`src/rtl/usb_tx_sequencer.sv`:
```
// USB packet transmit sequencer: SYNC, LSB-first bit-stuffed data, then EOP,
// driving the NRZI encoder inputs and the SE0 line override.
module usb_tx_sequencer #(
    parameter int CLKS_PER_BIT = 1
) (
    input  logic       clk,
    input  logic       RST,
    input  logic       tx_valid,
    input  logic [7:0] tx_data,
    input  logic       tx_last,
    output logic       tx_ready,
    output logic       enc_en,
    output logic       enc_bit,
    output logic       se0,
    output logic       busy,
    output logic       underrun
);

    localparam int DW = (CLKS_PER_BIT > 1) ? $clog2(CLKS_PER_BIT) : 1;
    localparam logic [DW-1:0] DIV_MAX = DW'(CLKS_PER_BIT - 1);

    typedef enum logic [2:0] {
        IDLE,
        SYNC,
        DATA,
        STUFF,
        EOP_SE0,
        EOP_J
    } state_t;

    state_t      state;
    logic [DW-1:0] div;
    logic [2:0]  idx;
    logic [2:0]  ones;
    logic [7:0]  byte_q;
    logic        last_q;

    logic        slot_end;
    logic [2:0]  ones_next;
    logic [2:0]  idx_inc;
    logic        stuff_due;
    logic        byte_boundary;
    logic        need_byte;

    // Handshake: tx_ready is a single-cycle request in the last clk of the slot
    // before the next byte's first data slot; the byte transfers when
    // tx_valid && tx_ready. A request met with tx_valid=0 is an underrun and
    // ends the packet. tx_valid never has to wait for tx_ready to rise.
    always_comb begin
        slot_end      = (div == DIV_MAX);
        ones_next     = enc_bit ? (ones + 3'd1) : 3'd0;
        idx_inc       = idx + 3'd1;
        stuff_due     = ((state == SYNC) || (state == DATA)) && (ones_next == 3'd6);
        byte_boundary = slot_end &&
                        (((state == SYNC)  && (idx == 3'd7)) ||
                         ((state == DATA)  && (idx == 3'd7) && !stuff_due) ||
                         ((state == STUFF) && (idx == 3'd7)));
        need_byte     = byte_boundary && ((state == SYNC) || !last_q);
        tx_ready      = need_byte && !RST;
        underrun      = need_byte && !tx_valid && !RST;
    end

    always_ff @(posedge clk) begin
        if (RST) begin
            state   <= IDLE;
            div     <= '0;
            idx     <= 3'd0;
            ones    <= 3'd0;
            byte_q  <= 8'h00;
            last_q  <= 1'b0;
            enc_en  <= 1'b0;
            enc_bit <= 1'b1;
            se0     <= 1'b0;
            busy    <= 1'b0;
        end else if (state == IDLE) begin
            div <= '0;
            if (tx_valid) begin
                state   <= SYNC;
                idx     <= 3'd0;
                ones    <= 3'd0;
                last_q  <= 1'b0;
                enc_en  <= 1'b1;
                enc_bit <= 1'b0;
                busy    <= 1'b1;
            end
        end else begin
            div <= slot_end ? '0 : (div + DW'(1));
            if (slot_end) begin
                ones <= ones_next;
                if (need_byte) begin
                    if (tx_valid) begin
                        byte_q  <= tx_data;
                        last_q  <= tx_last;
                        state   <= DATA;
                        idx     <= 3'd0;
                        enc_bit <= tx_data[0];
                    end else begin
                        state   <= EOP_SE0;
                        idx     <= 3'd0;
                        enc_en  <= 1'b0;
                        enc_bit <= 1'b1;
                        se0     <= 1'b1;
                    end
                end else begin
                    case (state)
                        SYNC: begin
                            idx     <= idx_inc;
                            enc_bit <= (idx == 3'd6);
                        end
                        DATA: begin
                            if (stuff_due) begin
                                // idx keeps the last data bit so the stream resumes after it
                                state   <= STUFF;
                                enc_bit <= 1'b0;
                            end else if (idx != 3'd7) begin
                                idx     <= idx_inc;
                                enc_bit <= byte_q[idx_inc];
                            end else begin
                                state   <= EOP_SE0;
                                idx     <= 3'd0;
                                enc_en  <= 1'b0;
                                enc_bit <= 1'b1;
                                se0     <= 1'b1;
                            end
                        end
                        STUFF: begin
                            if (idx != 3'd7) begin
                                state   <= DATA;
                                idx     <= idx_inc;
                                enc_bit <= byte_q[idx_inc];
                            end else begin
                                state   <= EOP_SE0;
                                idx     <= 3'd0;
                                enc_en  <= 1'b0;
                                enc_bit <= 1'b1;
                                se0     <= 1'b1;
                            end
                        end
                        EOP_SE0: begin
                            if (idx == 3'd0) begin
                                idx <= 3'd1;
                            end else begin
                                state <= EOP_J;
                                se0   <= 1'b0;
                            end
                        end
                        EOP_J: begin
                            state   <= IDLE;
                            busy    <= 1'b0;
                            enc_bit <= 1'b1;
                        end
                        default: begin
                            state <= IDLE;
                        end
                    endcase
                end
            end
        end
    end

endmodule

```
`config.mk`:
```
export PLATFORM = ihp-sg13g2
export DESIGN_NAME = usb_tx_sequencer
export DESIGN_NICKNAME = d
export VERILOG_FILES = /design/src/rtl/usb_tx_sequencer.sv
export SDC_FILE = /design/constraint.sdc
export NUM_CORES = 1
export LEC_CHECK = 0
export BUFFER_PORTS_ARGS = -buffer_cell sg13g2_buf_2
export CORE_ASPECT_RATIO = 0.7
export CORE_MARGIN = 18
export CORE_UTILIZATION = 40
export DETAILED_ROUTE_END_ITERATION = 6
export SETUP_SLACK_MARGIN = 0.1
export SLEW_MARGIN = 20
export SYNTH_ARGS = -nofsm -noshare
export SYNTH_HDL_FRONTEND = slang
export SYNTH_SLANG_ARGS = --single-unit
```
`constraint.sdc`:
```
create_clock -name clk -period 1.2 [get_ports clk]
set_input_delay 0.24 -clock clk [delete_from_list [all_inputs] [get_ports clk]]
set_output_delay 0.24 -clock clk [all_outputs]
set_load 0.05 [all_outputs]
```
==> metrics.sh, run 1 <==
STATUS='finished, violations left'
VIOLATIONS='setup timing'
CRIT_START_CATEGORY='register'
CTS_HOLD_BUF=0
SYNTH_AREA_PER_CELL_UM2=14.6
TIMING.HOLD.WORST.CLASS='primary input to register'
N_TAP_CELL=0
WORST_SLACK_NS=-0.0705
POSTSYNTHCELLCOUNT=182
GRT_START_MAX_NET_PINS=9
MAX_STAGE_DELAY_NS=0.22
TIMING.CRITICAL_PATH.ARRIVAL_NS=1.03
NETLIST-CELL-TYPE-COUNT=31
YS_SEQ_ELEMENTS=22
CTS-BUFFERS-INSERTED=5
H-TREE-DEPTH=2
FINAL_MIN_PERIOD_OVER_CLOCK_PERIOD=1.06
PERIOD_MINUS_SLACK_NS=1.27
SLEW_HEADROOM=0.926
FINAL_UTIL=0.590
DIE_AREA_UM2=13900
GR-MAX-USAGE-LAYER='Metal2'
CLKSLEWWORSTSETUPHOLDPATHS_NS=0.05
GLOBAL_ROUTE_WIRE_LENGTH_BEFORE_REPAIR_UM=9450
COREAREA_UM2=6230
LAYOUT.FILLER_CELLS=338
DP.CELLS=245
POWER_LEAKAGE_uW=0.180
GP_CONGESTION=0.483
GRT_USE_METAL3=0.105
CLOCK_LATENCY_AT_THE_LATER_PIN_OF_THE_WORST_SKEW_PAIR_NS=0.20
ANTENNA_CELLS=0
SETUP.WORST_PATH.CLASS='register to output pin'
GRT-OVFL-TOTAL=0
DRT_FIRST_PASS_ITERS=4
DRIVE_GT1_FRAC=0.296
CP_DATA_REQUIRED_TIME_NS=0.96
MULTI_INPUT_COMB_AREA_UM2=1510
NUM-NETS-FINAL=291
FINAL-HOLD-VIOLATION-COUNT=0
YS.WARNINGS.COUNT=1
NUMPORTBUFFERS=17
PWR_DENSITY_CELL_nW_PER_UM2=432
REGTOREGSETUPSLACK_NS=-0.05
CRIT_CHAIN='or2_1 > nand3_1 > or3_2 > nor3_2 > buf_8'
MAX_FANOUT_VIOLATION_COUNT=0
WL_PER_CELL_UM=21.3
WORST_CLOCK_SKEW_NS=0.00821
ROUTE.VIAS.TOTAL=1598
AREAGROWTHSYNTHTOFINISH_PCT=37.8
GLOBALROUTEMETAL4UTIL=0
WORST_SLACK_ON_HOLD_PATHS_NS=0.199
FINAL_MAX_SLEW_VIOL_COUNT=0
FMAX_MHz=787
INITIAL_ANTENNA_VIOLATION_COUNT=0
CLOCK_TREE.ROOT_CELL='buf_4'
DPL.HPWL_UM=4250
CTS_TREE='done'
RSZ0062_AT_GRT='yes'
FOOTPRINT_OF_THE_FLIP_FLOPS_AND_LATCHES_UM2=1090
FIRST_GLOBAL_VIAS=1644
GLOBALROUTEMETAL2UTIL=0.144
DRTITER0DRC=195
NETLIST_AREA_UM2=2670
CLOCK_SINKS=22
CHIPHEIGHT_UM=104
YOSYSSEQAREASHARE=0.404
CRIT_PATH_END_KIND='output pin'
BOUNDARYPINS=18
FLOORPLAN.ROWS=17
CTSLONGESTPATHBUFFERS=2
TIGHTESTPINTRANSITION_NS=0.186
VIASPERCELL=5.71
PATH_MAX_FANOUT=5
TRACK_USAGE=0.0613
WIRELENGTH_UM=5960
SETUP_VIOL_COUNT_FINAL=6
DIEWIDTH_UM=134
DRCVIOLATIONCOUNT=0
CRIT_PATH_TOP_DELAY_CELL='or3_2'
MAX-VDD-IR-DROP_mV=4.05
MAX_CAPACITANCE_VIOLATION_TOTAL=0
DETAIL-ROUTE-ANTENNA-NETS=0
START_UTIL=0.428
FINALNONFILLERCELLS=280
-- kinds of logic after synthesis --
logic type	Yosys count	synth area share
xor+xnor	1	0.00545
buf+inv	22	0.0810
flops	22	0.404
compound gates	48	0.179
other cells	2	0.00545
mux	4	0.0347
simple gates	83	0.290
-- cell usage in the layout (no fill, tap or decap), drive strengths merged, types with 8 or more instances in the layout --
cell type  netlist  layout
a21oi           16      16
a22oi            8       8
buf             11      86
dfrbpq          22      22
inv             11      13
nand2           20      20
nor2            11      11
o21ai           19      19
tiehi            1      22
-- sequential cells by signal, summed over array words and instances (netlist names) --
name	cells
byte_q	7
idx	3
ones	3
state	3
busy	1
div	1
enc_bit	1
enc_en	1
last_q	1
se0	1
-- cell type report --
class,instances,area share
timing repair buffer,80,0.205
clock buffer,6,0.0217
tie,23,0.0454
inverter,11,0.0183
multi-input combinational,136,0.410
sequential,22,0.297
clock inverter,2,0.00296
-- per-stage QoR --
step | setup TNS [ns] | total power, uW | worst slack, ns | instance area (um2)
after floorplan | -0.0274 | 1140 | -0.0274 | 2830
after global placement | 0 | 1200 | 0.0644 | 3110
after detailed placement | 0 | 1200 | 0.0543 | 3110
after global routing | -1.10 | 1650 | -0.152 | 3670
final | -0.221 | 1590 | -0.0705 | 3670
after CTS | -0.0722 | 1560 | -0.0590 | 3410
-- Yosys cell counts --
library cell   n  area, um2
nor2b_1        7       63.5
and3_1         2       25.4
nor2_2         2       21.8
or2_1          7       63.5
buf_4          1       14.5
inv_1         11       59.9
tielo          1       7.26
nor2_1         9       65.3
nor3_1         5       45.4
a221oi_1       5       72.6
nand3b_1       5       63.5
or3_1          5       63.5
nand3_1        7       63.5
a22oi_1        8       86.8
a21oi_1       16        145
nand2b_1       6       54.4
mux2_1         3       54.4
xnor2_1        1       14.5
buf_1          4       29.0
buf_2          2       18.1
nor3_2         2       32.7
o21ai_1       19        172
buf_8          4       94.3
nand4_1        2       21.8
and2_1         2       18.1
nand2_1       20        145
mux4_1         1       38.1
dfrbpq_1      22       1080
nor4_1         1       10.9
tiehi          1       7.26
or3_2          1       14.5
-- worst max-delay path: cells and delay by family, from the launching register on --
family / cells / cell delay, ns
simple gates: 4 / 0.50
buf+inv: 1 / 0.12
flops: 1 / 0.21
-- routing by layer --
| layer | up-vias | wire, um |
|---|---|---|
| Metal1 | 826 | - |
| Metal2 | 730 | 2910 |
| Metal3 | 42 | 2830 |
| Metal4 | 0 | 223 |
| Metal5 | - | 0 |
-- worst paths after layout --
path	from	cells past startpoint	to
min	tx_data[4]	3	byte_q[4]$_SDFFE_PP0P_
min reg2reg	se0$_SDFFE_PP0P_	2	se0$_SDFFE_PP0P_
max reg2reg	state[1]$_SDFFE_PP0P_	12	enc_en$_SDFFE_PP0P_
max	state[1]$_SDFFE_PP0P_	5	underrun
-- timing repair --
item                       CTS  global route
setup buffers               17            10
pin swaps                   14            23
resized for setup           18            40
setup endpoints to repair   14            21
-- power by group --
group          internal [uW]  switching, uW
Combinational           92.7            125
Sequential              1010           8.49
Clock                    168            181
No activity file was read; power rests on OpenSTA's default activity.
==> run 2: changes to the inputs <==
Settings changed: CORE_UTILIZATION 40 to 35.
==> metrics.sh, run 2 (synthesis results as in run 1) <==
CTS_TREE='done'
CLOCK_TREE.ROOT_CELL='buf_4'
CTS-BUFFERS-INSERTED=5  # unchanged
CHIPHEIGHT_UM=109  # +4.5%
RSZ0062_AT_GRT='yes'
DETAIL_ROUTE.WIRELENGTH.METAL2_UM=3300  # +13%
CTS_HOLD_BUF=0  # unchanged
GRT_START_MAX_NET_PINS=9  # unchanged
WORST_SLACK_ON_HOLD_PATHS_NS=0.209  # +0.00998 ns
FIRST_GLOBAL_VIAS=1630  # -0.85%
TIGHTESTPINTRANSITION_NS=0.210  # +0.0240 ns
TRACK_USAGE=0.0560  # -0.00529
GLOBAL_ROUTE_WIRE_LENGTH_BEFORE_REPAIR_UM=9840  # +4.1%
FLOORPLAN.ROWS=19  # +2
MAX_CAPACITANCE_VIOLATION_TOTAL=0  # unchanged
SETUP_VIOL_COUNT_FINAL=12  # +6
SETUP.WORST_PATH.CLASS='register to output pin'
H-TREE-DEPTH=2  # unchanged
SLEW_HEADROOM=0.916  # -0.00958
STATUS='finished, violations left'
AREAGROWTHSYNTHTOFINISH_PCT=37.6
REGTOREGSETUPSLACK_NS=-0.11  # -0.06 ns
MAX-VDD-IR-DROP_mV=4.78  # +18%
FINAL_DESIGN_AREA_EXCLUDING_FILLERS_UM2=3670  # -0.15%
COREAREA_UM2=7450  # +20%
CP_DATA_REQUIRED_TIME_NS=0.96  # about the same
N_TAP_CELL=0  # unchanged
WIRELENGTH_UM=6410  # +7.6%
METAL3WIRELENGTH_UM=2830  # +0.28%
DIE_AREA_UM2=15300  # +9.8%
DRTITER0DRC=149  # -24%
FMAX_MHz=753  # -4.4%
GRT-OVFL-TOTAL=0  # unchanged
NUMPORTBUFFERS=17  # unchanged
DRIVE_GT1_FRAC=0.255  # -0.0411
WORST_SLACK_NS=-0.129  # -0.0581 ns
VIOLATIONS='setup timing'
R2R_END='state[0]$_SDFFE_PP0P_'
DP_SLACK_NS=-0.0400  # -0.0942 ns
P_TOTAL_uW=1580  # -0.40%
ANTENNA_CELLS=0  # unchanged
HOLD_PATH_STARTPOINT='tx_data[4]'
DPL.HPWL_UM=4020  # -5.5%
FINAL_COMMON_CELL='buf_1'
POWER_LEAKAGE_uW=0.258  # +43%
WORST_SETUP_PATH_STARTPOINT='state[1]$_SDFFE_PP0P_'
LAYOUT_COMMON_CELLS='buf_1, buf_2, tiehi'
DR_WL_METAL4_UM=282  # +26%
CRIT_PATH_END_KIND='output pin'
FINAL_MIN_PERIOD_OVER_CLOCK_PERIOD=1.11  # +0.0484
WORST_CLOCK_SKEW_NS=0.00337  # -0.00484 ns
DRT_FIRST_PASS_ITERS=4  # unchanged
PWR_DENSITY_CELL_nW_PER_UM2=431  # -0.25%
HOLDPATHSTAGES=3  # unchanged
REGMOSTFLOPS='byte_q'
ROUTE.VIAS.TOTAL=1626  # +1.8%
DETAIL-ROUTE-ANTENNA-NETS=0  # unchanged
CLKSLEWWORSTSETUPHOLDPATHS_NS=0.05  # about the same
LARGEST_REG_FLOPS=7  # unchanged
BOUNDARYPINS=18  # unchanged
DRCVIOLATIONCOUNT=0  # unchanged
REG2REG_FROM='state[1]$_SDFFE_PP0P_'
GP_CONGESTION=0.471  # -2.4%
FINAL_MAX_SLEW_VIOL_COUNT=0  # unchanged
VIASPERCELL=5.77  # +1.0%
MAX_FANOUT_VIOLATION_COUNT=0  # unchanged
DIEWIDTH_UM=140  # +5.0%
WHS_ENDPOINT='byte_q[4]$_SDFFE_PP0P_'
CRIT_START_CATEGORY='register'
HIGHEST_LAYER='Metal4'
CLOCK_LATENCY_AT_THE_LATER_PIN_OF_THE_WORST_SKEW_PAIR_NS=0.19  # about the same
PATH_MAX_FANOUT=3  # -2
NUM-NETS-FINAL=294  # +1.0%
PERIOD_MINUS_SLACK_NS=1.33  # +0.0581 ns
CLOCK_SINKS=22  # unchanged
POST_DP_CELL_AREA_UM2=3070  # -1.4%
FINAL-HOLD-VIOLATION-COUNT=0  # unchanged
CTSLONGESTPATHBUFFERS=2  # unchanged
TIMING.REG2REG.WORST_PATH_DEPTH=8  # -4
INITIAL_ANTENNA_VIOLATION_COUNT=0  # unchanged
TIMING.CRITICAL_PATH.ARRIVAL_NS=1.09  # +0.06 ns
WL_PER_CELL_UM=22.7  # +6.8%
START_UTIL=0.358  # -0.0698
TIMING.HOLD.WORST.CLASS='primary input to register'
-- run 2: cell types whose count changed in the layout (fill, tap and decap cells not counted), sizes merged --
cell | previous run | this run
buf | 86 | 88
-- run 2: area by class of cell --
type | count | area, um2
tie cells | 23 | 167
inverters | 11 | 61.7
multi-input cells | 136 | 1410
clock inverters | 2 | 10.9
fillers | 446 | 3780
flip-flops and latches | 22 | 1090
repair buffers | 83 | 858
clock buffers | 5 | 72.6
-- run 2: timing repair --
| item | in CTS | in global routing |
|---|---|---|
| pin swaps | 28 | 13 |
| setup buffers | 32 | 7 |
| endpoints found under the hold margin | 0 | 0 |
| endpoints found under the setup margin | 19 | 23 |
| resized for setup | 26 | 18 |
-- run 2: critical path, cell delays in order (launching register included) --
cell and delay [ns]:
dfrbpq_2 0.21, or2_1 0.10, nand3_1 0.11, or3_2 0.21, buf_2 0.09, nor2_2 0.08, buf_8 0.10
-- run 2: metrics by stage --
step	utilization	instances	TNS [ns]
floorplan	-	203	-0.0274
finish	0.493	282	-0.788
detailed placement	0.412	236	-0.0969
global route	0.493	282	-2.53
global placement	0.412	236	-0.121
CTS	0.467	275	-0.209
-- run 2: worst max-delay path by stage --
stage                       endpoint  slack (ns)
3_5_place_dp   state[2]$_SDFFE_PP0P_       -0.04
2_1_floorplan               underrun       -0.03
4_1_cts                     underrun       -0.08
5_1_grt                     tx_ready       -0.21
6_report                    tx_ready       -0.13
3_3_place_gp   state[2]$_SDFFE_PP0P_       -0.05
-- run 2: metal layers --
metal / track usage / vias to the layer above
Metal5: 0 / -
Metal1: - / 831
Metal4: 0 / 0
Metal3: 0.0949 / 51
Metal2: 0.133 / 744
-- run 2: power breakdown --
| group | internal (uW) | switching (uW) |
|---|---|---|
| clock | 159 | 173 |
| combinational | 98.6 | 126 |
| sequential | 1010 | 12.3 |
==> run 3: changes to the inputs <==
Settings changed: ABC_AREA set to 1.
==> metrics.sh, run 3 <==
GRT-OVFL-TOTAL=0  # unchanged
CP_DATA_REQUIRED_TIME_NS=1.27  # +0.31 ns
DRTITER0DRC=89  # -40%
INITIAL_ANTENNA_VIOLATION_COUNT=0  # unchanged
GLOBAL_ROUTE_WIRE_LENGTH_BEFORE_REPAIR_UM=9670  # -1.7%
STATUS='finished, violations left'
PWR_DENSITY_CELL_nW_PER_UM2=838  # +95%
DRT_FIRST_PASS_ITERS=4  # unchanged
WORST_CLOCK_SKEW_NS=0.00803  # +0.00465 ns
DIEWIDTH_UM=138  # -1.4%
FINAL_MAX_SLEW_VIOL_COUNT=0  # unchanged
POSTSYNTHCELLCOUNT=195  # +7.1%
P_TOTAL_uW=3120  # +97%
DIE_AREA_UM2=14900  # -2.6%
FMAX_MHz=683  # -9.2%
TIMING.CRITICAL_PATH.ARRIVAL_NS=1.54  # +0.45 ns
AREAGROWTHSYNTHTOFINISH_PCT=44.8
ANTENNA_CELLS=0  # unchanged
CLOCK_LATENCY_AT_THE_LATER_PIN_OF_THE_WORST_SKEW_PAIR_NS=0.20  # about the same
MAX-VDD-IR-DROP_mV=8.67  # +82%
CLKSLEWWORSTSETUPHOLDPATHS_NS=0.04  # about the same
CRIT_PATH_LEADING_DELAY_FAMILY='simple AND/OR/NAND/NOR gates'
DPL.HPWL_UM=4420  # +10%
FLOORPLAN.ROWS=18  # -1
SETUP.WORST_PATH.CLASS='register to register'
LAYOUT_COMMON_CELLS='buf_1, inv_1, buf_2'
BOUNDARYPINS=18  # unchanged
SYNTH_AREA_PER_CELL_UM2=13.2  # -10%
POST_DP_CELL_AREA_UM2=3230  # +5.3%
POST-SYNTH-TOP-AREA-CELL='dfrbpq_1'
SYNTH.CELLS.MOST_FREQUENT='inv_1, nand2_1, a21oi_1, dfrbpq_1, nor2_1'
H-TREE-DEPTH=2  # unchanged
VIASPERCELL=5.13  # -11%
CLOCK_SINKS=22  # unchanged
FINALNONFILLERCELLS=321  # +14%
CTS_HOLD_BUF=0  # unchanged
LARGEST_REG_FLOPS=7  # unchanged
START_UTIL=0.371  # +0.0131
DP_SLACK_NS=-0.196  # -0.156 ns
CRIT_CHAIN='inv_4 > nand2_2 > nor2_2 > buf_2 > nand2_2 > nand2_2 > nand2_2 > nand2_2 > nand2_2 > buf_2 > buf_1 > nand2_2 > nand3b_1 > nand2b_1 > nand2_1 > nor2b_1'
FINAL_MIN_PERIOD_OVER_CLOCK_PERIOD=1.22  # +0.112
CTS-BUFFERS-INSERTED=5  # unchanged
PATH_COMMON_CELL='nand2_2'
WORST_SLACK_NS=-0.263  # -0.135 ns
CRIT_PATH_END_KIND='register'
NETLIST-CELL-TYPE-COUNT=25  # -19%
YS_TOP_CELLS_BY_AREA='dfrbpq_1, a21oi_1, nand2_1'
CHIPHEIGHT_UM=108  # -1.2%
TIMING.HOLD.WORST.CLASS='primary input to register'
NUMPORTBUFFERS=17  # unchanged
COREAREA_UM2=6920  # -7.0%
FINAL_DESIGN_AREA_EXCLUDING_FILLERS_UM2=3720  # +1.4%
CRIT_START_CATEGORY='register'
PERIOD_MINUS_SLACK_NS=1.46  # +0.135 ns
MAX_CAPACITANCE_VIOLATION_TOTAL=0  # unchanged
VIOLATIONS='setup timing'
N_TAP_CELL=0  # unchanged
DRCVIOLATIONCOUNT=0  # unchanged
YS_SEQ_ELEMENTS=22  # unchanged
MAX_FANOUT_VIOLATION_COUNT=0  # unchanged
SYNTH_LARGEST_TYPE_AREA_FRACTION=0.420  # +0.0151
GRT_START_MAX_NET_PINS=9  # unchanged
TIGHTESTPINTRANSITION_NS=0.189  # -0.0202 ns
CTS_TREE='done'
ROUTE.VIAS.TOTAL=1648  # +1.4%
DP.CELLS=283  # +20%
SETUP_VIOL_COUNT_FINAL=19  # +7
SLEW_HEADROOM=0.924  # +0.00807
YOSYSSEQAREASHARE=0.420  # +0.0151
METAL3WIRELENGTH_UM=2760  # -2.7%
FINAL_COMMON_CELL='buf_1'
MAX_STAGE_DELAY_NS=0.22  # about the same
FIN_TNS_SETUP_NS=-3.44  # -2.65 ns
TRACK_USAGE=0.0579  # +0.00196
GP_CONGESTION=0.457  # -3.1%
DETAIL-ROUTE-ANTENNA-NETS=0  # unchanged
PATH_MAX_FANOUT=4  # +1
TOP_COUNT_CELL_POST_SYNTH='inv_1'
DETAIL_ROUTE.WIRELENGTH.METAL2_UM=3120  # -5.4%
WIRELENGTH_UM=6120  # -4.6%
DR_WL_METAL4_UM=244  # -13%
FINAL-HOLD-VIOLATION-COUNT=0  # unchanged
YS.FLOP_TYPE='dfrbpq_1'
WL_PER_CELL_UM=19.1  # -16%
YS.WARNINGS.COUNT=1  # unchanged
CTSLONGESTPATHBUFFERS=2  # unchanged
WORST-PATH-BUF-INV=4  # +2
REGMOSTFLOPS='byte_q'
FIRST_GLOBAL_VIAS=1667  # +2.3%
CRIT_PATH_TOP_DELAY_CELL='dfrbpq_2'
DRIVE_GT1_FRAC=0.252  # -0.00298
NETLIST_AREA_UM2=2570  # -3.6%
POWER_LEAKAGE_uW=0.218  # -15%
RSZ0062_AT_GRT='yes'
CLOCK_TREE.ROOT_CELL='buf_4'
NUM-NETS-FINAL=332  # +13%
-- run 3: through the flow --
stage / hold WS [ns] / util
after global placement: 0.279 / 0.467
after detailed placement: 0.279 / 0.467
after CTS: 0.227 / 0.525
final: 0.238 / 0.537
after floorplan: 0.265 / -
after global routing: 0.231 / 0.537
-- run 3: routing by layer --
layer	vias to the layer above	track usage	share of wire
Metal1	878	-	-
Metal2	717	0.144	0.51
Metal3	53	0.0951	0.45
Metal4	0	0	0.040
Metal5	-	0	0
-- run 3: power breakdown --
part           switching, uW  total (uW)  internal (uW)
Combinational            860        1540            682
Clock                    176         345            168
Sequential              69.8        1230           1160
Total                   1110        3120           2010
-- run 3: cell families (layout without fill, tap and decap cells) --
group,count (synthesis),count (layout),synth area share
and+or+nand+nor,94,94,0.320
buffers and inverters,34,139,0.0953
other,2,23,0.00565
DFF,22,22,0.420
AOI/OAI and AO/OA,43,43,0.160
-- run 3: area by class of cell --
class | count | area, um2
timing repair buffer | 101 | 894
fill | 410 | 3200
inverter | 30 | 181
multi-input combinational | 137 | 1300
clock inverter | 2 | 10.9
tie | 23 | 167
clock buffer | 6 | 79.8
sequential | 22 | 1090
-- run 3: final timing paths --
kind	cells after the start	start	slack, ns	endpoint
worst min-delay path	2	RST	0.24	ones[1]$_SDFFE_PP0P_
worst min register to register	2	byte_q[7]$_SDFFE_PP0P_	0.30	byte_q[7]$_SDFFE_PP0P_
worst max register to register	16	state[2]$_SDFFE_PP0P_	-0.26	state[1]$_SDFFE_PP0P_
worst max-delay path	16	state[2]$_SDFFE_PP0P_	-0.26	state[1]$_SDFFE_PP0P_
-- run 3: what timing repair did --
item / in CTS / in global routing
setup buffers: 24 / 6
endpoints found under the setup margin: 19 / 23
pin swaps: 10 / 5
gates resized for setup: 23 / 10
